[config.mk]
export PLATFORM = asap7
export DESIGN_NAME = alu_seq_flat
export DESIGN_NICKNAME = d
export VERILOG_FILES = /design/src/rtl/alu_pkg.sv /design/src/rtl/alu_seq_if.sv /design/src/rtl/alu_core.sv /design/src/rtl/alu_seq.sv /design/src/flat_wrapper.sv
export SDC_FILE = /design/constraint.sdc
export NUM_CORES = 1
export LEC_CHECK = 0
export BUFFER_PORTS_ARGS = -buffer_cell BUFx2_ASAP7_75t_R
export CAP_MARGIN = 20
export CORE_AREA = 0.8 0.8 10.6 10.8
export CORNER = TC
export CTS_BUF_LIST = BUFx4_ASAP7_75t_R BUFx8_ASAP7_75t_R
export DETAILED_ROUTE_END_ITERATION = 10
export DIE_AREA = 0 0 11.4 11.6
export GPL_TIMING_DRIVEN = 0
export PLACE_DENSITY = 0.67
export SYNTH_ARGS = -nofsm -noshare
export SYNTH_HDL_FRONTEND = slang
export SYNTH_SLANG_ARGS = --single-unit
export TNS_END_PERCENT = 50
[constraint.sdc]
# times in ps, capacitances in fF
create_clock -name clk -period 395 [get_ports clk]
set_input_delay 59.25 -clock clk [delete_from_list [all_inputs] [get_ports clk]]
set_output_delay 59.25 -clock clk [all_outputs]
set_load 2 [all_outputs]
[src/rtl/alu_pkg.sv]
// Shared definitions for the sequential ALU: sel field encodings, flag bit
// positions and the controller state type.
package alu_pkg;

  // sel[4:3] operation group
  localparam logic [1:0] GRP_BASIC = 2'b00;
  localparam logic [1:0] GRP_SHL   = 2'b01;
  localparam logic [1:0] GRP_SHR   = 2'b10;
  localparam logic [1:0] GRP_ZERO  = 2'b11;

  // sel[1:0] when sel[4:3]=00 and sel[2]=1 (transfer / add)
  localparam logic [1:0] OP_PASS_A = 2'b00;
  localparam logic [1:0] OP_ADDC   = 2'b01;
  localparam logic [1:0] OP_ADD    = 2'b10;
  localparam logic [1:0] OP_PASS_B = 2'b11;

  // sel[1:0] when sel[4:3]=00 and sel[2]=0 (bitwise logic)
  localparam logic [1:0] OP_AND = 2'b00;
  localparam logic [1:0] OP_OR  = 2'b01;
  localparam logic [1:0] OP_XOR = 2'b10;
  localparam logic [1:0] OP_NOT = 2'b11;

  // flags = {N,Z,C,V}
  localparam int unsigned FLAG_N = 3;
  localparam int unsigned FLAG_Z = 2;
  localparam int unsigned FLAG_C = 1;
  localparam int unsigned FLAG_V = 0;

  typedef enum logic [1:0] {
    ST_IDLE  = 2'd0,
    ST_SHIFT = 2'd1,
    ST_HOLD  = 2'd2
  } state_t;

endpackage

[src/rtl/alu_seq_if.sv]
// Request/result bus of alu_seq.
// master: drives in_valid, a, b, sel, carry_in, out_ready.
// slave : drives in_ready, out_valid, y, flags.
interface alu_seq_if #(
  parameter int unsigned WIDTH = 8
);
  logic             in_valid;
  logic             in_ready;
  logic [WIDTH-1:0] a;
  logic [WIDTH-1:0] b;
  logic [4:0]       sel;
  logic             carry_in;
  logic             out_valid;
  logic             out_ready;
  logic [WIDTH-1:0] y;
  logic [3:0]       flags;

  modport master (
    output in_valid, a, b, sel, carry_in, out_ready,
    input  in_ready, out_valid, y, flags
  );

  modport slave (
    input  in_valid, a, b, sel, carry_in, out_ready,
    output in_ready, out_valid, y, flags
  );
endinterface

[src/rtl/alu_core.sv]
// Single-cycle combinational ALU datapath: transfer, add, logic ops and the
// amount-0 shift / zero cases, together with their {N,Z,C,V} flags.
// Ports: a, b, sel, carry_in in; y_c, flags_c out (combinational).
module alu_core
  import alu_pkg::*;
#(
  parameter int unsigned WIDTH = 8
) (
  input  logic [WIDTH-1:0] a,
  input  logic [WIDTH-1:0] b,
  input  logic [4:0]       sel,
  input  logic             carry_in,
  output logic [WIDTH-1:0] y_c,
  output logic [3:0]       flags_c
);

  logic [WIDTH-1:0] res;
  logic             carry;
  logic             ovf;

  // Result select; shifts reaching the core have amount 0 and pass A through
  always_comb begin
    res   = '0;
    carry = 1'b0;
    ovf   = 1'b0;
    case (sel[4:3])
      GRP_BASIC: begin
        if (sel[2]) begin
          case (sel[1:0])
            OP_PASS_A: res = a;
            OP_ADDC: begin
              {carry, res} = (WIDTH+1)'(a) + (WIDTH+1)'(b) + (WIDTH+1)'(carry_in);
              ovf = (a[WIDTH-1] == b[WIDTH-1]) && (res[WIDTH-1] != a[WIDTH-1]);
            end
            OP_ADD: begin
              {carry, res} = (WIDTH+1)'(a) + (WIDTH+1)'(b);
              ovf = (a[WIDTH-1] == b[WIDTH-1]) && (res[WIDTH-1] != a[WIDTH-1]);
            end
            OP_PASS_B: res = b;
            default:   res = '0;
          endcase
        end else begin
          case (sel[1:0])
            OP_AND:  res = a & b;
            OP_OR:   res = a | b;
            OP_XOR:  res = a ^ b;
            OP_NOT:  res = ~a;
            default: res = '0;
          endcase
        end
      end
      GRP_SHL, GRP_SHR: res = a;
      GRP_ZERO:         res = '0;
      default:          res = '0;
    endcase
  end

  always_comb begin
    flags_c         = '0;
    flags_c[FLAG_N] = res[WIDTH-1];
    flags_c[FLAG_Z] = (res == '0);
    flags_c[FLAG_C] = carry;
    flags_c[FLAG_V] = ovf;
  end

  assign y_c = res;

endmodule

[src/rtl/alu_seq.sv]
// Sequential ALU: ready/valid request in, registered result + flags out.
// Non-shift ops complete in one cycle; shifts of n>0 walk one bit per cycle.
// Ports: clk, rst_n (synchronous, active-low), bus (alu_seq_if.slave).
module alu_seq
  import alu_pkg::*;
#(
  parameter int unsigned WIDTH = 8
) (
  input logic      clk,
  input logic      rst_n,
  alu_seq_if.slave bus
);

  localparam int unsigned SHAMT_W = $clog2(WIDTH);

  state_t             state_q, state_d;
  logic [WIDTH-1:0]   y_q, y_d;
  logic [3:0]         flags_q, flags_d;
  logic [SHAMT_W-1:0] cnt_q, cnt_d;
  logic               shl_q, shl_d;
  logic               asr_q, asr_d;

  logic [WIDTH-1:0]   core_y_c;
  logic [3:0]         core_flags_c;
  logic [WIDTH-1:0]   sh_y;
  logic               sh_c;
  logic [3:0]         sh_flags;
  logic               in_ready_c;
  logic               load;
  logic               is_shift;
  logic [SHAMT_W-1:0] amt;

  alu_core #(.WIDTH(WIDTH)) u_core (
    .a        (bus.a),
    .b        (bus.b),
    .sel      (bus.sel),
    .carry_in (bus.carry_in),
    .y_c      (core_y_c),
    .flags_c  (core_flags_c)
  );

  assign is_shift = (bus.sel[4:3] == GRP_SHL) || (bus.sel[4:3] == GRP_SHR);
  assign amt      = bus.b[SHAMT_W-1:0];

  // One-bit shift step; sh_c is the bit falling off the end
  always_comb begin
    if (shl_q) {sh_c, sh_y} = {y_q, 1'b0};
    else       {sh_y, sh_c} = {asr_q & y_q[WIDTH-1], y_q};
    sh_flags         = '0;
    sh_flags[FLAG_N] = sh_y[WIDTH-1];
    sh_flags[FLAG_Z] = (sh_y == '0);
    sh_flags[FLAG_C] = sh_c;
  end

  // Next state, handshake and datapath register updates
  always_comb begin
    state_d    = state_q;
    y_d        = y_q;
    flags_d    = flags_q;
    cnt_d      = cnt_q;
    shl_d      = shl_q;
    asr_d      = asr_q;
    in_ready_c = 1'b0;
    load       = 1'b0;

    case (state_q)
      ST_IDLE: begin
        in_ready_c = 1'b1;
        load       = bus.in_valid;
      end
      ST_SHIFT: begin
        y_d     = sh_y;
        flags_d = sh_flags;
        cnt_d   = cnt_q - SHAMT_W'(1);
        if (cnt_q == SHAMT_W'(1)) state_d = ST_HOLD;
      end
      ST_HOLD: begin
        // Consumer handshake frees the slot in the same cycle
        in_ready_c = bus.out_ready;
        if (bus.out_ready) begin
          if (bus.in_valid) load    = 1'b1;
          else              state_d = ST_IDLE;
        end
      end
      default: state_d = ST_IDLE;
    endcase

    if (load) begin
      if (is_shift && (amt != '0)) begin
        y_d     = bus.a;
        flags_d = '0;
        cnt_d   = amt;
        shl_d   = (bus.sel[4:3] == GRP_SHL);
        asr_d   = bus.sel[2];
        state_d = ST_SHIFT;
      end else begin
        y_d     = core_y_c;
        flags_d = core_flags_c;
        state_d = ST_HOLD;
      end
    end
  end

  // State register
  always_ff @(posedge clk) begin
    if (!rst_n) state_q <= ST_IDLE;
    else        state_q <= state_d;
  end

  // Datapath registers
  always_ff @(posedge clk) begin
    if (!rst_n) begin
      y_q     <= '0;
      flags_q <= '0;
      cnt_q   <= '0;
      shl_q   <= 1'b0;
      asr_q   <= 1'b0;
    end else begin
      y_q     <= y_d;
      flags_q <= flags_d;
      cnt_q   <= cnt_d;
      shl_q   <= shl_d;
      asr_q   <= asr_d;
    end
  end

  assign bus.in_ready  = in_ready_c;
  assign bus.out_valid = (state_q == ST_HOLD);
  assign bus.y         = y_q;
  assign bus.flags     = flags_q;

endmodule

[src/flat_wrapper.sv]
// flat-port wrapper written by rule: the top's interface ports become plain ports
module alu_seq_flat import alu_pkg::*;
#(
  parameter int unsigned WIDTH = 8
)
  (clk, rst_n, bus_in_valid, bus_a, bus_b, bus_sel, bus_carry_in, bus_out_ready, bus_in_ready, bus_out_valid, bus_y, bus_flags);
  alu_seq_if #(.WIDTH(WIDTH)) bus_i ();
  input logic clk;
  input logic rst_n;
  input wire logic [$bits(bus_i.in_valid)-1:0] bus_in_valid;
  input wire logic [$bits(bus_i.a)-1:0] bus_a;
  input wire logic [$bits(bus_i.b)-1:0] bus_b;
  input wire logic [$bits(bus_i.sel)-1:0] bus_sel;
  input wire logic [$bits(bus_i.carry_in)-1:0] bus_carry_in;
  input wire logic [$bits(bus_i.out_ready)-1:0] bus_out_ready;
  output wire logic [$bits(bus_i.in_ready)-1:0] bus_in_ready;
  output wire logic [$bits(bus_i.out_valid)-1:0] bus_out_valid;
  output wire logic [$bits(bus_i.y)-1:0] bus_y;
  output wire logic [$bits(bus_i.flags)-1:0] bus_flags;
  assign bus_i.in_valid = bus_in_valid;
  assign bus_i.a = bus_a;
  assign bus_i.b = bus_b;
  assign bus_i.sel = bus_sel;
  assign bus_i.carry_in = bus_carry_in;
  assign bus_i.out_ready = bus_out_ready;
  assign bus_in_ready = bus_i.in_ready;
  assign bus_out_valid = bus_i.out_valid;
  assign bus_y = bus_i.y;
  assign bus_flags = bus_i.flags;
  alu_seq #(.WIDTH(WIDTH)) u_core (.clk(clk), .rst_n(rst_n), .bus(bus_i));
endmodule
* Word-level counts from Yosys, hierarchy flattened
Index checks and enable logic that the tools add are counted.
** Word-level totals
- Register bits :: 19
- Input port bits :: 26
- Logic and storage cells :: 75
** Cells by class
- Multiplexer cells :: 31
- $add $sub $neg :: 3
- Bitwise operators :: 5
- Reduce and logical (&&, ||, !) cells :: 14
- Eq/ne operators :: 16
** Operators by type and width (count)
- $pmux 8 s4 :: 2
- $mux 8 :: 5
- $pmux 8 s3 :: 1
- $logic_not 8->1 :: 2
- $mux 4 :: 3
- $eq 2x2->1 const B :: 5
- $mux 2 :: 5
- $add 8x8->9 :: 1
- $add 9x1->9 :: 1
- $mux 3 :: 3
- $ne 3x2->1 const B :: 3
- $and 8x8->8 :: 1
- $not 8->8 :: 1
- $or 8x8->8 :: 1
- $pmux 1 s2 :: 4
- $xor 8x8->8 :: 1
- $mux 1 :: 7
- $eq 2x1->1 const B :: 3
- $logic_not 2->1 :: 3
- $pmux 2 s3 :: 1
- $reduce_and 4->1 :: 1
- $eq 3x1->1 const B :: 1
- $logic_and 1x1->1 :: 3
- $reduce_bool 3->1 :: 1
- 9 further kinds :: 10

* Longest topological paths before layout
Gate-level depths: netlist of the first run.
- Depth after elaboration :: 9
- Depth in mapped cells :: 11
- Mapped depth without buffers :: 10

* By module
From an unflattened synthesis of the first run, not the netlist that was laid out.
** Second synthesis, totals
- Cell total of the unflattened synthesis :: 410
- Area, all modules :: 46.014 sq um
** Modules (own cells, without submodules)
- alu_core :: area each 26.681 sq um, cells each 243, times used 1, seq. area each 0.000 sq um
- alu_seq :: area each 19.333 sq um, cells each 167, times used 1, seq. area each 5.540 sq um

* Worst setup path before layout of the first run
OpenSTA, ideal clock, no wires.
- Kind :: in2reg
- Start point :: input port bus_b[0]
- End point :: register u_core.flags_q[3], in the netlist u_core.bus.flags[3]
- Arrival time :: 390.8 ps
- Stages :: 11
- Required time :: 374.9 ps
- Slack :: -15.9 ps
- Buffers on the path :: 1
- Path through :: BUFx3 > AND2x2 > FAx1 > INVx1 > MAJx2 > AO221x1 > NAND3x1 > AOI211x1 > OA33x2 > AOI21x1 > OA211x2
** On the way
- Cells in the longest elaborated chain, start to end :: 7
- Elaborated cells between the ends (all ways) :: 9
** RTL lines
- from (decl) :: line flat_wrapper.sv:12 : input wire logic [$bits(bus_i.b)-1:0] bus_b;
- $add 8x8->9 :: line alu_core.sv:32, alu_core.sv:36
- $add 9x1->9 :: line alu_core.sv:32 : {carry, res} = (WIDTH+1)'(a) + (WIDTH+1)'(b) + (WIDTH+1)'(carry_in);
- $pmux 8 s4 :: line alu_core.sv:29 : case (sel[1:0])
- $mux 8 :: line alu_core.sv:28 : if (sel[2]) begin
- $pmux 8 s3 :: line alu_core.sv:26 : case (sel[4:3])
- $mux 4 * :: line alu_seq.sv:89 : if (is_shift && (amt != '0)) begin
- $mux 4 * :: line alu_seq.sv:88 : if (load) begin
- to (signal assigned) :: line alu_seq.sv:120 : flags_q <= flags_d;
- to (decl) :: line alu_seq.sv:18 : logic [3:0] flags_q, flags_d;
Mark *: on every way between the ends. The rest lies on a longest branch, timed or not.
A chain may end at the register's enable or synchronous reset.

* Worst setup path after layout of the first run
- Start point :: input port bus_a[0]
- End point :: register u_core.flags_q[3], in the netlist u_core.bus.flags[3]
** On the way
- Cells in the longest elaborated chain, start to end :: 7
** RTL lines
- from (decl) :: line flat_wrapper.sv:11 : input wire logic [$bits(bus_i.a)-1:0] bus_a;
- $add 8x8->9 * :: line alu_core.sv:32, alu_core.sv:36
- $add 9x1->9 :: line alu_core.sv:32
- $pmux 8 s4 * :: line alu_core.sv:29
- $mux 8 * :: line alu_core.sv:28
- $pmux 8 s3 * :: line alu_core.sv:26
- $mux 4 * :: line alu_seq.sv:89
- $mux 4 * :: line alu_seq.sv:88
Marked as above.

==> impl_metrics.json, run 1 <==
{
  "finalWorstPathRequiredPeriod_ps": 362,
  "post_cts_resized": 0,
  "p_leak_nw": 37.5,
  "syn_area_um2": 41.6,
  "dr.pass1.iters": 4,
  "syn_to_final_growth_pct": 11.9,
  "hold_ws_ps": 44.7,
  "nets": 423,
  "hold_class": "in -> reg",
  "final-setup-viol-count": 0,
  "die-area_um2": 132,
  "grt_pass1_vias": 3029,
  "p_total_mw": 0.250,
  "synth_area_leaders": "DFFHQNx1 (13%), OA211x2 (8.4%), AO21x1 (6.1%)",
  "crit_fanout": 8,
  "clockRootBuffer": "BUFx4",
  "end_kind": "flop",
  "status": "finished, final reports clean",
  "postSynthNetCount": 392,
  "cts_tree": "built",
  "num_rows": 37,
  "p_per_area_nw_per_um2": 5370,
  "required_ps": 435,
  "start_kind": "primary input",
  "fin_area_um2": 46.5,
  "place_area_um2": 46.1,
  "cts.sinks": 19,
  "post-place-cells": 465,
  "numCtsBuffers": 3,
  "route.m4.wl_um": 54,
  "port_buffers": 26,
  "grt_pass1_wl_um": 1400,
  "clk_pin_slew_worst_paths_ps": 21,
  "regArea_um2": 5.54,
  "vias": 3373,
  "wl_m2_um": 359,
  "ys_async_sr_fraction_pct": 0,
  "hold_violations": 0,
  "num_io_pins": 40,
  "fmax_mhz": 2760,
  "core_area_um2": 97.6,
  "post_drt_wl_per_cell_um": 1.87,
  "via_per_inst": 7.19,
  "track_usage_pct": 7.81,
  "postCtsSetupRepairBufs": 0,
  "ys_seq_elements": 19,
  "htreeDepth": 1,
  "initial_utilization_pct": 42.6,
  "arrival_ps": 403,
  "fin_skew_ps": 2.32,
  "max-cap-violations": 0,
  "synth_cell_types": 43,
  "yosysWarnings": 1,
  "die_w_um": 11.4,
  "antenna-diode-count": 0,
  "drive_gt1_share_pct": 50.6,
  "synthTopCellsByCount": "INVx1 (36), OA211x2 (30), AO21x1 (29), AND2x2 (25), NAND2x1 (23)",
  "crit_type": "in -> reg",
  "ys.flop_type": "DFFHQNx1",
  "ctsHoldBuffers": 0,
  "dr_wl_m3_um": 442,
  "ir_worst_vdd_mv": 2.02,
  "rsz0062_at_grt": "false",
  "drt_iter0_drc": 95,
  "tightest_slew_ps": 98.1,
  "yosys.area.top_type": "DFFHQNx1",
  "clock_latency_ps": 51,
  "nFillCells": 543,
  "synth_most_common_cell": "INVx1",
  "die_y_um": 11.6,
  "drt_wl_total_um": 876,
  "fin_crit_sh_pct": 91.7,
  "finalCoreUtilization_pct": 47.6,
  "clk_path_buf_depth": 2,
  "place.gp.congestion": 0.512,
  "drv_slew": 0,
  "grt_overflow": 0,
  "seq_area_frac_synth_pct": 13.3,
  "dp_hpwl_um": 700,
  "synth_top_area_share_pct": 13.3,
  "grt_max_degree": 11,
  "synthCells": 365,
  "syn_avg_cell_area_um2": 0.114,
  "multiInputGateArea_um2": 31.8,
  "finalNonFillerCells": 469,
  "max_slew_margin_pct": 69.4,
  "drc": 0,
  "ant_nets": 0
}
final timing paths:
| check | start | endpoint | slack [ps] | depth (start not counted) |
|---|---|---|---|---|
| min | rst_n | u_core.bus.flags[1] | 45 | 3 |
| min reg2reg | u_core.bus.y[5] | u_core.bus.y[5] | 79 | 2 |
| max | bus_a[0] | u_core.bus.flags[3] | 33 | 11 |
| max reg2reg | u_core.state_q[1] | u_core.bus.flags[2] | 65 | 8 |
stage by stage:
stage / TNS (ps) / setup slack, ps
floorplan: 0 / 0.820
global placement: -74.6 / -21.0
detailed placement: -96.2 / -25.2
CTS: 0 / 34.8
global route: 0 / 19.0
finish: 0 / 32.9
final cells by class:
cell class,instances,area share [%]
repair buffers,26,4.07
multi-input cells,280,68.3
plain buffers,30,6.77
flip-flops and latches,19,11.9
clock buffers,4,0.877
well taps,74,4.64
inverters,36,3.38
logic make-up (layout without fill, tap and decap cells):
| group | Yosys count | in the layout | share of synthesized area, % |
|---|---|---|---|
| compound gates | 128 | 128 | 37.4 |
| flops | 19 | 19 | 13.3 |
| xor+xnor | 23 | 23 | 8.91 |
| simple gates | 116 | 116 | 25.5 |
| buf+inv | 66 | 96 | 10.5 |
| fa+ha+maj | 13 | 13 | 4.31 |
cell usage in the layout (no fill, tap or decap), drive strengths merged, types with 2 or more instances in the layout:
master  Yosys  layout
AND5        2       2
OA211      30      30
OR3         9       9
XNOR2      12      12
OA22        2       2
NAND2      23      23
OAI21       5       5
AO32        2       2
AOI21       6       6
BUF        30      60
AO221       7       7
NOR2       15      15
AO21       29      29
AO211       3       3
INV        36      36
DFFHQN     19      19
AOI211      7       7
AND2       25      25
XOR2       11      11
OR4         4       4
AND3       16      16
MAJ        12      12
OA21       22      22
NAND3       2       2
OR2        14      14
AND4        5       5
AO22        5       5
AOI221      3       3
OA222       2       2
power breakdown:
group	switching, mW	internal (mW)	total [mW]
sequential	0.00553	0.0656	0.0712
clock	0.0177	0.0182	0.0359
combinational	0.0683	0.0744	0.143
total	0.0915	0.158	0.250
critical path: stages:
cell and delay (ps):
BUFx12f 15, AND2x4 20, FAx1 50, INVx1 24, MAJx2 35, AO221x2 44, NAND3x1 24, AOI211x1 37
OA33x2 48, AOI21x1 16, OA211x2 28
state kept, by name, summed over array words and instances (netlist names):
signal	flops
u_core.asr_q	1
u_core.bus.y	8
u_core.cnt_q	3
u_core.state_q	2
u_core.shl_q	1
u_core.bus.flags	4
per-layer routing:
metal | vias to the layer above | track usage, % | share of wire, %
M2 | 1833 | 18.3 | 41
M6 | 0 | 0 | 0
M3 | 156 | 16.7 | 50
M5 | 0 | 1.55 | 2.2
M1 | 1365 | - | -
M7 | - | 0 | 0
M4 | 19 | 0.887 | 6.2
Power figures use the tool's default switching activity.
==> inputs of run 2 (changes only) <==
--- a/config.mk
+++ b/config.mk
@@ -5,13 +5,14 @@
 export SDC_FILE = /design/constraint.sdc
 export NUM_CORES = 1
 export LEC_CHECK = 0
+export ABC_AREA = 1
 export BUFFER_PORTS_ARGS = -buffer_cell BUFx2_ASAP7_75t_R
 export CAP_MARGIN = 20
-export CORE_AREA = 0.8 0.8 10.6 10.8
+export CORE_AREA = 0.8 0.8 10.1 10.3
 export CORNER = TC
 export CTS_BUF_LIST = BUFx4_ASAP7_75t_R BUFx8_ASAP7_75t_R
 export DETAILED_ROUTE_END_ITERATION = 10
-export DIE_AREA = 0 0 11.4 11.6
+export DIE_AREA = 0 0 10.9 11.1
 export GPL_TIMING_DRIVEN = 0
 export PLACE_DENSITY = 0.67
 export SYNTH_ARGS = -nofsm -noshare
==> impl_metrics.json, run 2 <==
{
  "p_total_mw": 0.253,
  "dp_hpwl_um": 630,
  "grt_pass1_vias": 2775,
  "post_drt_wl_per_cell_um": 1.60,
  "crit_fanout": 6,
  "drt_wl_total_um": 729,
  "postCtsSetupRepairBufs": 0,
  "cpMostUsedCell": "AOI21x1",
  "via_per_inst": 6.33,
  "layout_common_cells": "INVx1 (47), NOR2x1 (40), BUFx2 (40)",
  "synth_area_leaders": "DFFHQNx1 (15%), NOR2x1 (9.4%), AO21x1 (8.0%)",
  "drt_iter0_drc": 37,
  "grt_overflow": 0,
  "hold_violations": 0,
  "multiInputGateArea_um2": 28.4,
  "syn_to_final_growth_pct": 13.4,
  "synth_comb_area_leader": "compound AO/OA/AOI/OAI gates",
  "internal-power_mw": 0.152,
  "comb_power_share_pct": 56.8,
  "core_area_um2": 87.8,
  "seq_area_frac_synth_pct": 14.8,
  "crit_family": "simple AND/OR/NAND/NOR gates",
  "synthTopCellsByCount": "INVx1 (47), NOR2x1 (40), AO21x1 (34), AND2x2 (26), NAND2x1 (26)",
  "status": "finished, final reports clean",
  "pwr-share-seq_pct": 29.2,
  "pwr-share-clk_pct": 14.0,
  "max_slew_margin_pct": 74.9,
  "p_sw_mw": 0.101,
  "synth_most_common_cell": "INVx1",
  "ant_nets": 0,
  "max-cap-violations": 0,
  "post-place-ws_ps": -10.2,
  "drv_slew": 0,
  "place_area_um2": 41.9,
  "required_ps": 435,
  "cts_tree": "built",
  "fin_skew_ps": 2.20,
  "ys_async_sr_fraction_pct": 0,
  "p_leak_nw": 32.8,
  "drive_gt1_share_pct": 36.0,
  "crit_type": "in -> reg",
  "numCtsBuffers": 3,
  "syn_avg_cell_area_um2": 0.108,
  "place.gp.congestion": 0.517,
  "postSynthNetCount": 374,
  "fmax_mhz": 2900,
  "arrival_ps": 385,
  "post_cts_resized": 0,
  "cp_slowest_cell": "XOR2x2",
  "synth_xor_area_share_pct": 7.73,
  "yosysWarnings": 1,
  "syn_area_um2": 37.4,
  "end_kind": "flop",
  "setup_ws_ps": 50.0,
  "nFillCells": 507,
  "p_per_area_nw_per_um2": 5980,
  "die_w_um": 10.9,
  "die-area_um2": 121,
  "cts.sinks": 19,
  "regArea_um2": 5.54,
  "dr.pass1.iters": 3,
  "layout_commonest_cell": "INVx1",
  "ys_seq_elements": 19,
  "htreeDepth": 1,
  "port_buffers": 35,
  "path_buf_inv": 2,
  "drc": 0,
  "num_io_pins": 40,
  "start_kind": "primary input",
  "antenna-diode-count": 0,
  "ir_worst_vdd_mv": 1.99,
  "fin_crit_sh_pct": 87.4,
  "fin_tns_setup_ps": 0,
  "clockRootBuffer": "BUFx4",
  "vias": 2886,
  "clk_path_buf_depth": 2,
  "clock_latency_ps": 51,
  "nets": 414,
  "fin_area_um2": 42.4,
  "final-setup-viol-count": 0,
  "synth_cell_types": 37,
  "num_rows": 35,
  "track_usage_pct": 7.43,
  "crit_chain": "BUFx2 > NAND2x1 > INVx1 > FAx1 > AOI21x1 > OAI21x1 > XOR2x2 > NAND3x2 > NOR2x2 > NAND3x1 > AOI21x1 > OAI21x1 > AND2x2 > NAND2x1 > AOI21x1",
  "synthSimpleGateAreaFrac_pct": 31.4,
  "synthCells": 347,
  "die_y_um": 11.1,
  "finalWorstPathRequiredPeriod_ps": 345,
  "clk_pin_slew_worst_paths_ps": 21,
  "ctsHoldBuffers": 0,
  "grt_pass1_wl_um": 1190,
  "p_sw_share_pct": 39.9,
  "tightest_slew_ps": 80.2,
  "grt_max_degree": 11,
  "yosys.area.top_type": "DFFHQNx1",
  "synth_compound_area_share_pct": 36.4,
  "initial_utilization_pct": 42.6,
  "synth_adder_area_share_pct": 0.546,
  "max_stage_delay_ps": 37,
  "synth_top_area_share_pct": 14.8,
  "hold_class": "in -> reg",
  "ys.flop_type": "DFFHQNx1",
  "rsz0062_at_grt": "false",
  "largest_register_ffs": 8
}
run 2: power groups by stage:
stage | registers (mW) | clock network, mW | logic (mW)
after CTS | 0.0740 | 0.0359 | 0.144
final | 0.0739 | 0.0356 | 0.144
after global placement | 0.0762 | 0 | 0.143
after global routing | 0.0744 | 0.0375 | 0.151
after detailed placement | 0.0763 | 0 | 0.144
after floorplan | 0.0757 | 0 | 0.120
run 2: metrics by stage:
step	std cells	util (%)	hold slack (ps)
after CTS	456	48.3	36.3
after detailed placement	452	47.8	66.3
after global placement	452	47.8	66.0
after floorplan	347	-	64.4
after global routing	456	48.3	36.5
final	456	48.3	36.2
run 2: path summary, 6_finish.rpt:
path	start	end	slack (ps)	cells past startpoint
max	bus_b[0]	u_core.bus.flags[2]	50	15
min	bus_sel[2]	u_core.asr_q	36	2
max reg2reg	u_core.state_q[1]	u_core.shl_q	54	8
min reg2reg	u_core.bus.y[6]	u_core.bus.y[6]	67	2
run 2: layer usage:
metal | routed length [µm] | vias to the layer above | GRT usage (%)
M1 | - | 1228 | -
M4 | 41 | 23 | 1.22
M6 | 0 | 0 | 0
M5 | 17 | 2 | 1.52
M3 | 358 | 116 | 15.9
M7 | 0 | - | 0
M2 | 311 | 1517 | 17.0
run 2: cell type report:
| cell class | count | share of cell area [%] |
|---|---|---|
| Sequential cell | 19 | 13.1 |
| Inverter | 54 | 5.92 |
| Buffer | 10 | 2.07 |
| Multi-Input combinational cell | 264 | 67.1 |
| Timing Repair Buffer | 35 | 6.02 |
| Tap cell | 70 | 4.82 |
| Clock buffer | 4 | 0.964 |
run 2: logic make-up (layout without fill, tap and decap cells):
group	Yosys count	in the layout
AOI/OAI and AO/OA	122	122
xor gates and xnor gates	18	18
adders and majority gates	1	1
buffers and inverters	64	103
DFF	19	19
and+or+nand+nor	123	123
==> inputs of run 3 (changes only) <==
--- a/config.mk
+++ b/config.mk
@@ -6,15 +6,15 @@
 export NUM_CORES = 1
 export LEC_CHECK = 0
 export ABC_AREA = 1
-export BUFFER_PORTS_ARGS = -buffer_cell BUFx2_ASAP7_75t_R
 export CAP_MARGIN = 20
 export CORE_AREA = 0.8 0.8 10.1 10.3
 export CORNER = TC
 export CTS_BUF_LIST = BUFx4_ASAP7_75t_R BUFx8_ASAP7_75t_R
 export DETAILED_ROUTE_END_ITERATION = 10
 export DIE_AREA = 0 0 10.9 11.1
+export DONT_BUFFER_PORTS = 1
 export GPL_TIMING_DRIVEN = 0
-export PLACE_DENSITY = 0.67
+export PLACE_DENSITY_LB_ADDON = 0.15
 export SYNTH_ARGS = -nofsm -noshare
 export SYNTH_HDL_FRONTEND = slang
 export SYNTH_SLANG_ARGS = --single-unit
==> constraint.sdc (replaced) <==
# times in ps, capacitances in fF
create_clock -name clk -period 280 [get_ports clk]
set_input_delay 42 -clock clk [delete_from_list [all_inputs] [get_ports clk]]
set_output_delay 42 -clock clk [all_outputs]
set_load 2 [all_outputs]
==> impl_metrics.json, run 3 (synthesis results as in run 2) <==
{
  "antenna-diode-count": 0,
  "wl_m2_um": 314,
  "num_io_pins": 40,
  "path_buf_inv": 3,
  "clk_pin_slew_worst_paths_ps": 22,
  "syn_to_final_growth_pct": 11.0,
  "die_w_um": 10.9,
  "whs_path_depth": 2,
  "grt_pass1_wl_um": 1280,
  "num_rows": 35,
  "post-place-ws_ps": -86.5,
  "via_per_inst": 6.49,
  "reg2reg_from": "u_core.state_q[1]",
  "fmax_mhz": 3380,
  "drt_iter0_drc": 44,
  "core_area_um2": 87.8,
  "track_usage_pct": 8.00,
  "dr.pass1.iters": 2,
  "port_buffers": 0,
  "layout_commonest_cell": "INVx1",
  "rsz0062_at_grt": "true",
  "hold_class": "in -> reg",
  "die_y_um": 11.1,
  "tightest_slew_ps": 71.8,
  "status": "finished, violations left",
  "layout_common_cells": "INVx1 (43), NOR2x1 (38), AO21x1 (34)",
  "p_leak_nw": 32.5,
  "fin_crit_sh_pct": 106,
  "crit_chain": "BUFx12f > NAND2x2 > INVx2 > FAx1 > BUFx3 > XOR2x2 > NOR2x2 > NAND3x2 > NOR2x2 > XOR2x2 > AOI21x1 > OAI21x1 > NOR2x1 > NAND2x1 > AOI21x1",
  "route.m4.wl_um": 51,
  "drc": 0,
  "drt_wl_total_um": 769,
  "grt_max_degree": 11,
  "end_kind": "flop",
  "arrival_ps": 336,
  "initial_utilization_pct": 42.6,
  "failed_checks": "setup timing",
  "clock_latency_ps": 51,
  "clk_path_buf_depth": 2,
  "worstHoldStart": "rst_n",
  "hold_ws_ps": 0.658,
  "ant_nets": 0,
  "start_kind": "primary input",
  "dp_hpwl_um": 641,
  "post_drt_wl_per_cell_um": 1.77,
  "grt_overflow": 0,
  "cp_slowest_cell": "FAx1",
  "crit_family": "simple AND/OR/NAND/NOR gates",
  "drive_gt1_share_pct": 34.6,
  "vias": 2818,
  "ir_worst_vdd_mv": 2.44,
  "max-cap-violations": 0,
  "grt_pass1_vias": 2729,
  "final-setup-viol-count": 7,
  "drv_slew": 0,
  "largest_register_ffs": 8,
  "crit_type": "in -> reg",
  "setup_ws_ps": -16.2,
  "max_slew_margin_pct": 77.6,
  "clockRootBuffer": "BUFx4",
  "cts_tree": "built",
  "finalCoreUtilization_pct": 47.2,
  "nets": 392,
  "max_stage_delay_ps": 31,
  "die-area_um2": 121,
  "place.gp.congestion": 0.523,
  "required_ps": 320,
  "dr_wl_m3_um": 377,
  "cts.sinks": 19,
  "hold_violations": 0,
  "p_per_area_nw_per_um2": 8410,
  "numCtsBuffers": 3,
  "path_depth": 15,
  "finalWorstPathRequiredPeriod_ps": 296,
  "r2r_cells": 13,
  "fin_skew_ps": 1.97,
  "critPathLaunch": "bus_a[0]",
  "crit_fanout": 4,
  "htreeDepth": 1
}
[run 3: cell types whose count changed in the layout (fill, tap and decap cells not counted), sizes merged]
cell,change
BUF,-22
[run 3: worst paths after layout]
kind         slack [ps]                   to
max                 -16  u_core.bus.flags[2]
min                 0.7      u_core.bus.y[7]
max reg2reg          -8  u_core.bus.flags[2]
min reg2reg          67      u_core.bus.y[6]
[run 3: final cells by class]
| type | count | area, µm² |
|---|---|---|
| Fill cell | 475 | 46.3 |
| Multi-Input combinational cell | 264 | 28.7 |
| Sequential cell | 19 | 5.54 |
| Inverter | 54 | 2.57 |
| Tap cell | 70 | 2.04 |
| Timing Repair Buffer | 13 | 1.12 |
| Buffer | 10 | 1.05 |
| Clock buffer | 4 | 0.408 |
[run 3: power by group]
part | switching, mW | internal [mW]
combinational | 0.106 | 0.0885
clock | 0.0251 | 0.0257
sequential | 0.00677 | 0.0968
[run 3: worst reg2reg max path, stage by stage (launching register included)]
cell	delay (ps)
DFFHQNx1	58
NOR2x1	22
NOR2x2	21
NAND2x2	18
OR4x1	41
NOR2x1	15
OAI21x1	13
NOR2x1	13
NAND2x1	11
NOR2x1	13
OAI21x1	13
NOR2x1	14
NAND2x1	12
AOI21x1	13
[run 3: repair_timing]
action,CTS,global route
hold buffers,1,0
resized for setup,4,3
endpoints found under the setup margin,18,10
pin swaps,19,15
cloned,0,0
hold endpoints to repair,1,0
setup buffers,8,4
[run 3: per-stage QoR]
stage / cells / power [mW] / instance area, µm² / TNS, ps
after global routing: 434 / 0.363 / 41.5 / -150
after floorplan: 347 / 0.277 / 37.6 / -604
after detailed placement: 417 / 0.293 / 39.6 / -1073
after CTS: 430 / 0.346 / 41.0 / -64.7
final: 434 / 0.349 / 41.5 / -65.1
after global placement: 417 / 0.293 / 39.6 / -1047
[run 3: routing by layer]
layer	track usage (%)	vias to the layer above	share of wire, %
M1	-	1184	-
M2	17.9	1508	41
M3	16.8	109	49
M4	1.48	17	6.6
M5	2.25	0	3.3
M6	0	0	0
M7	0	-	0
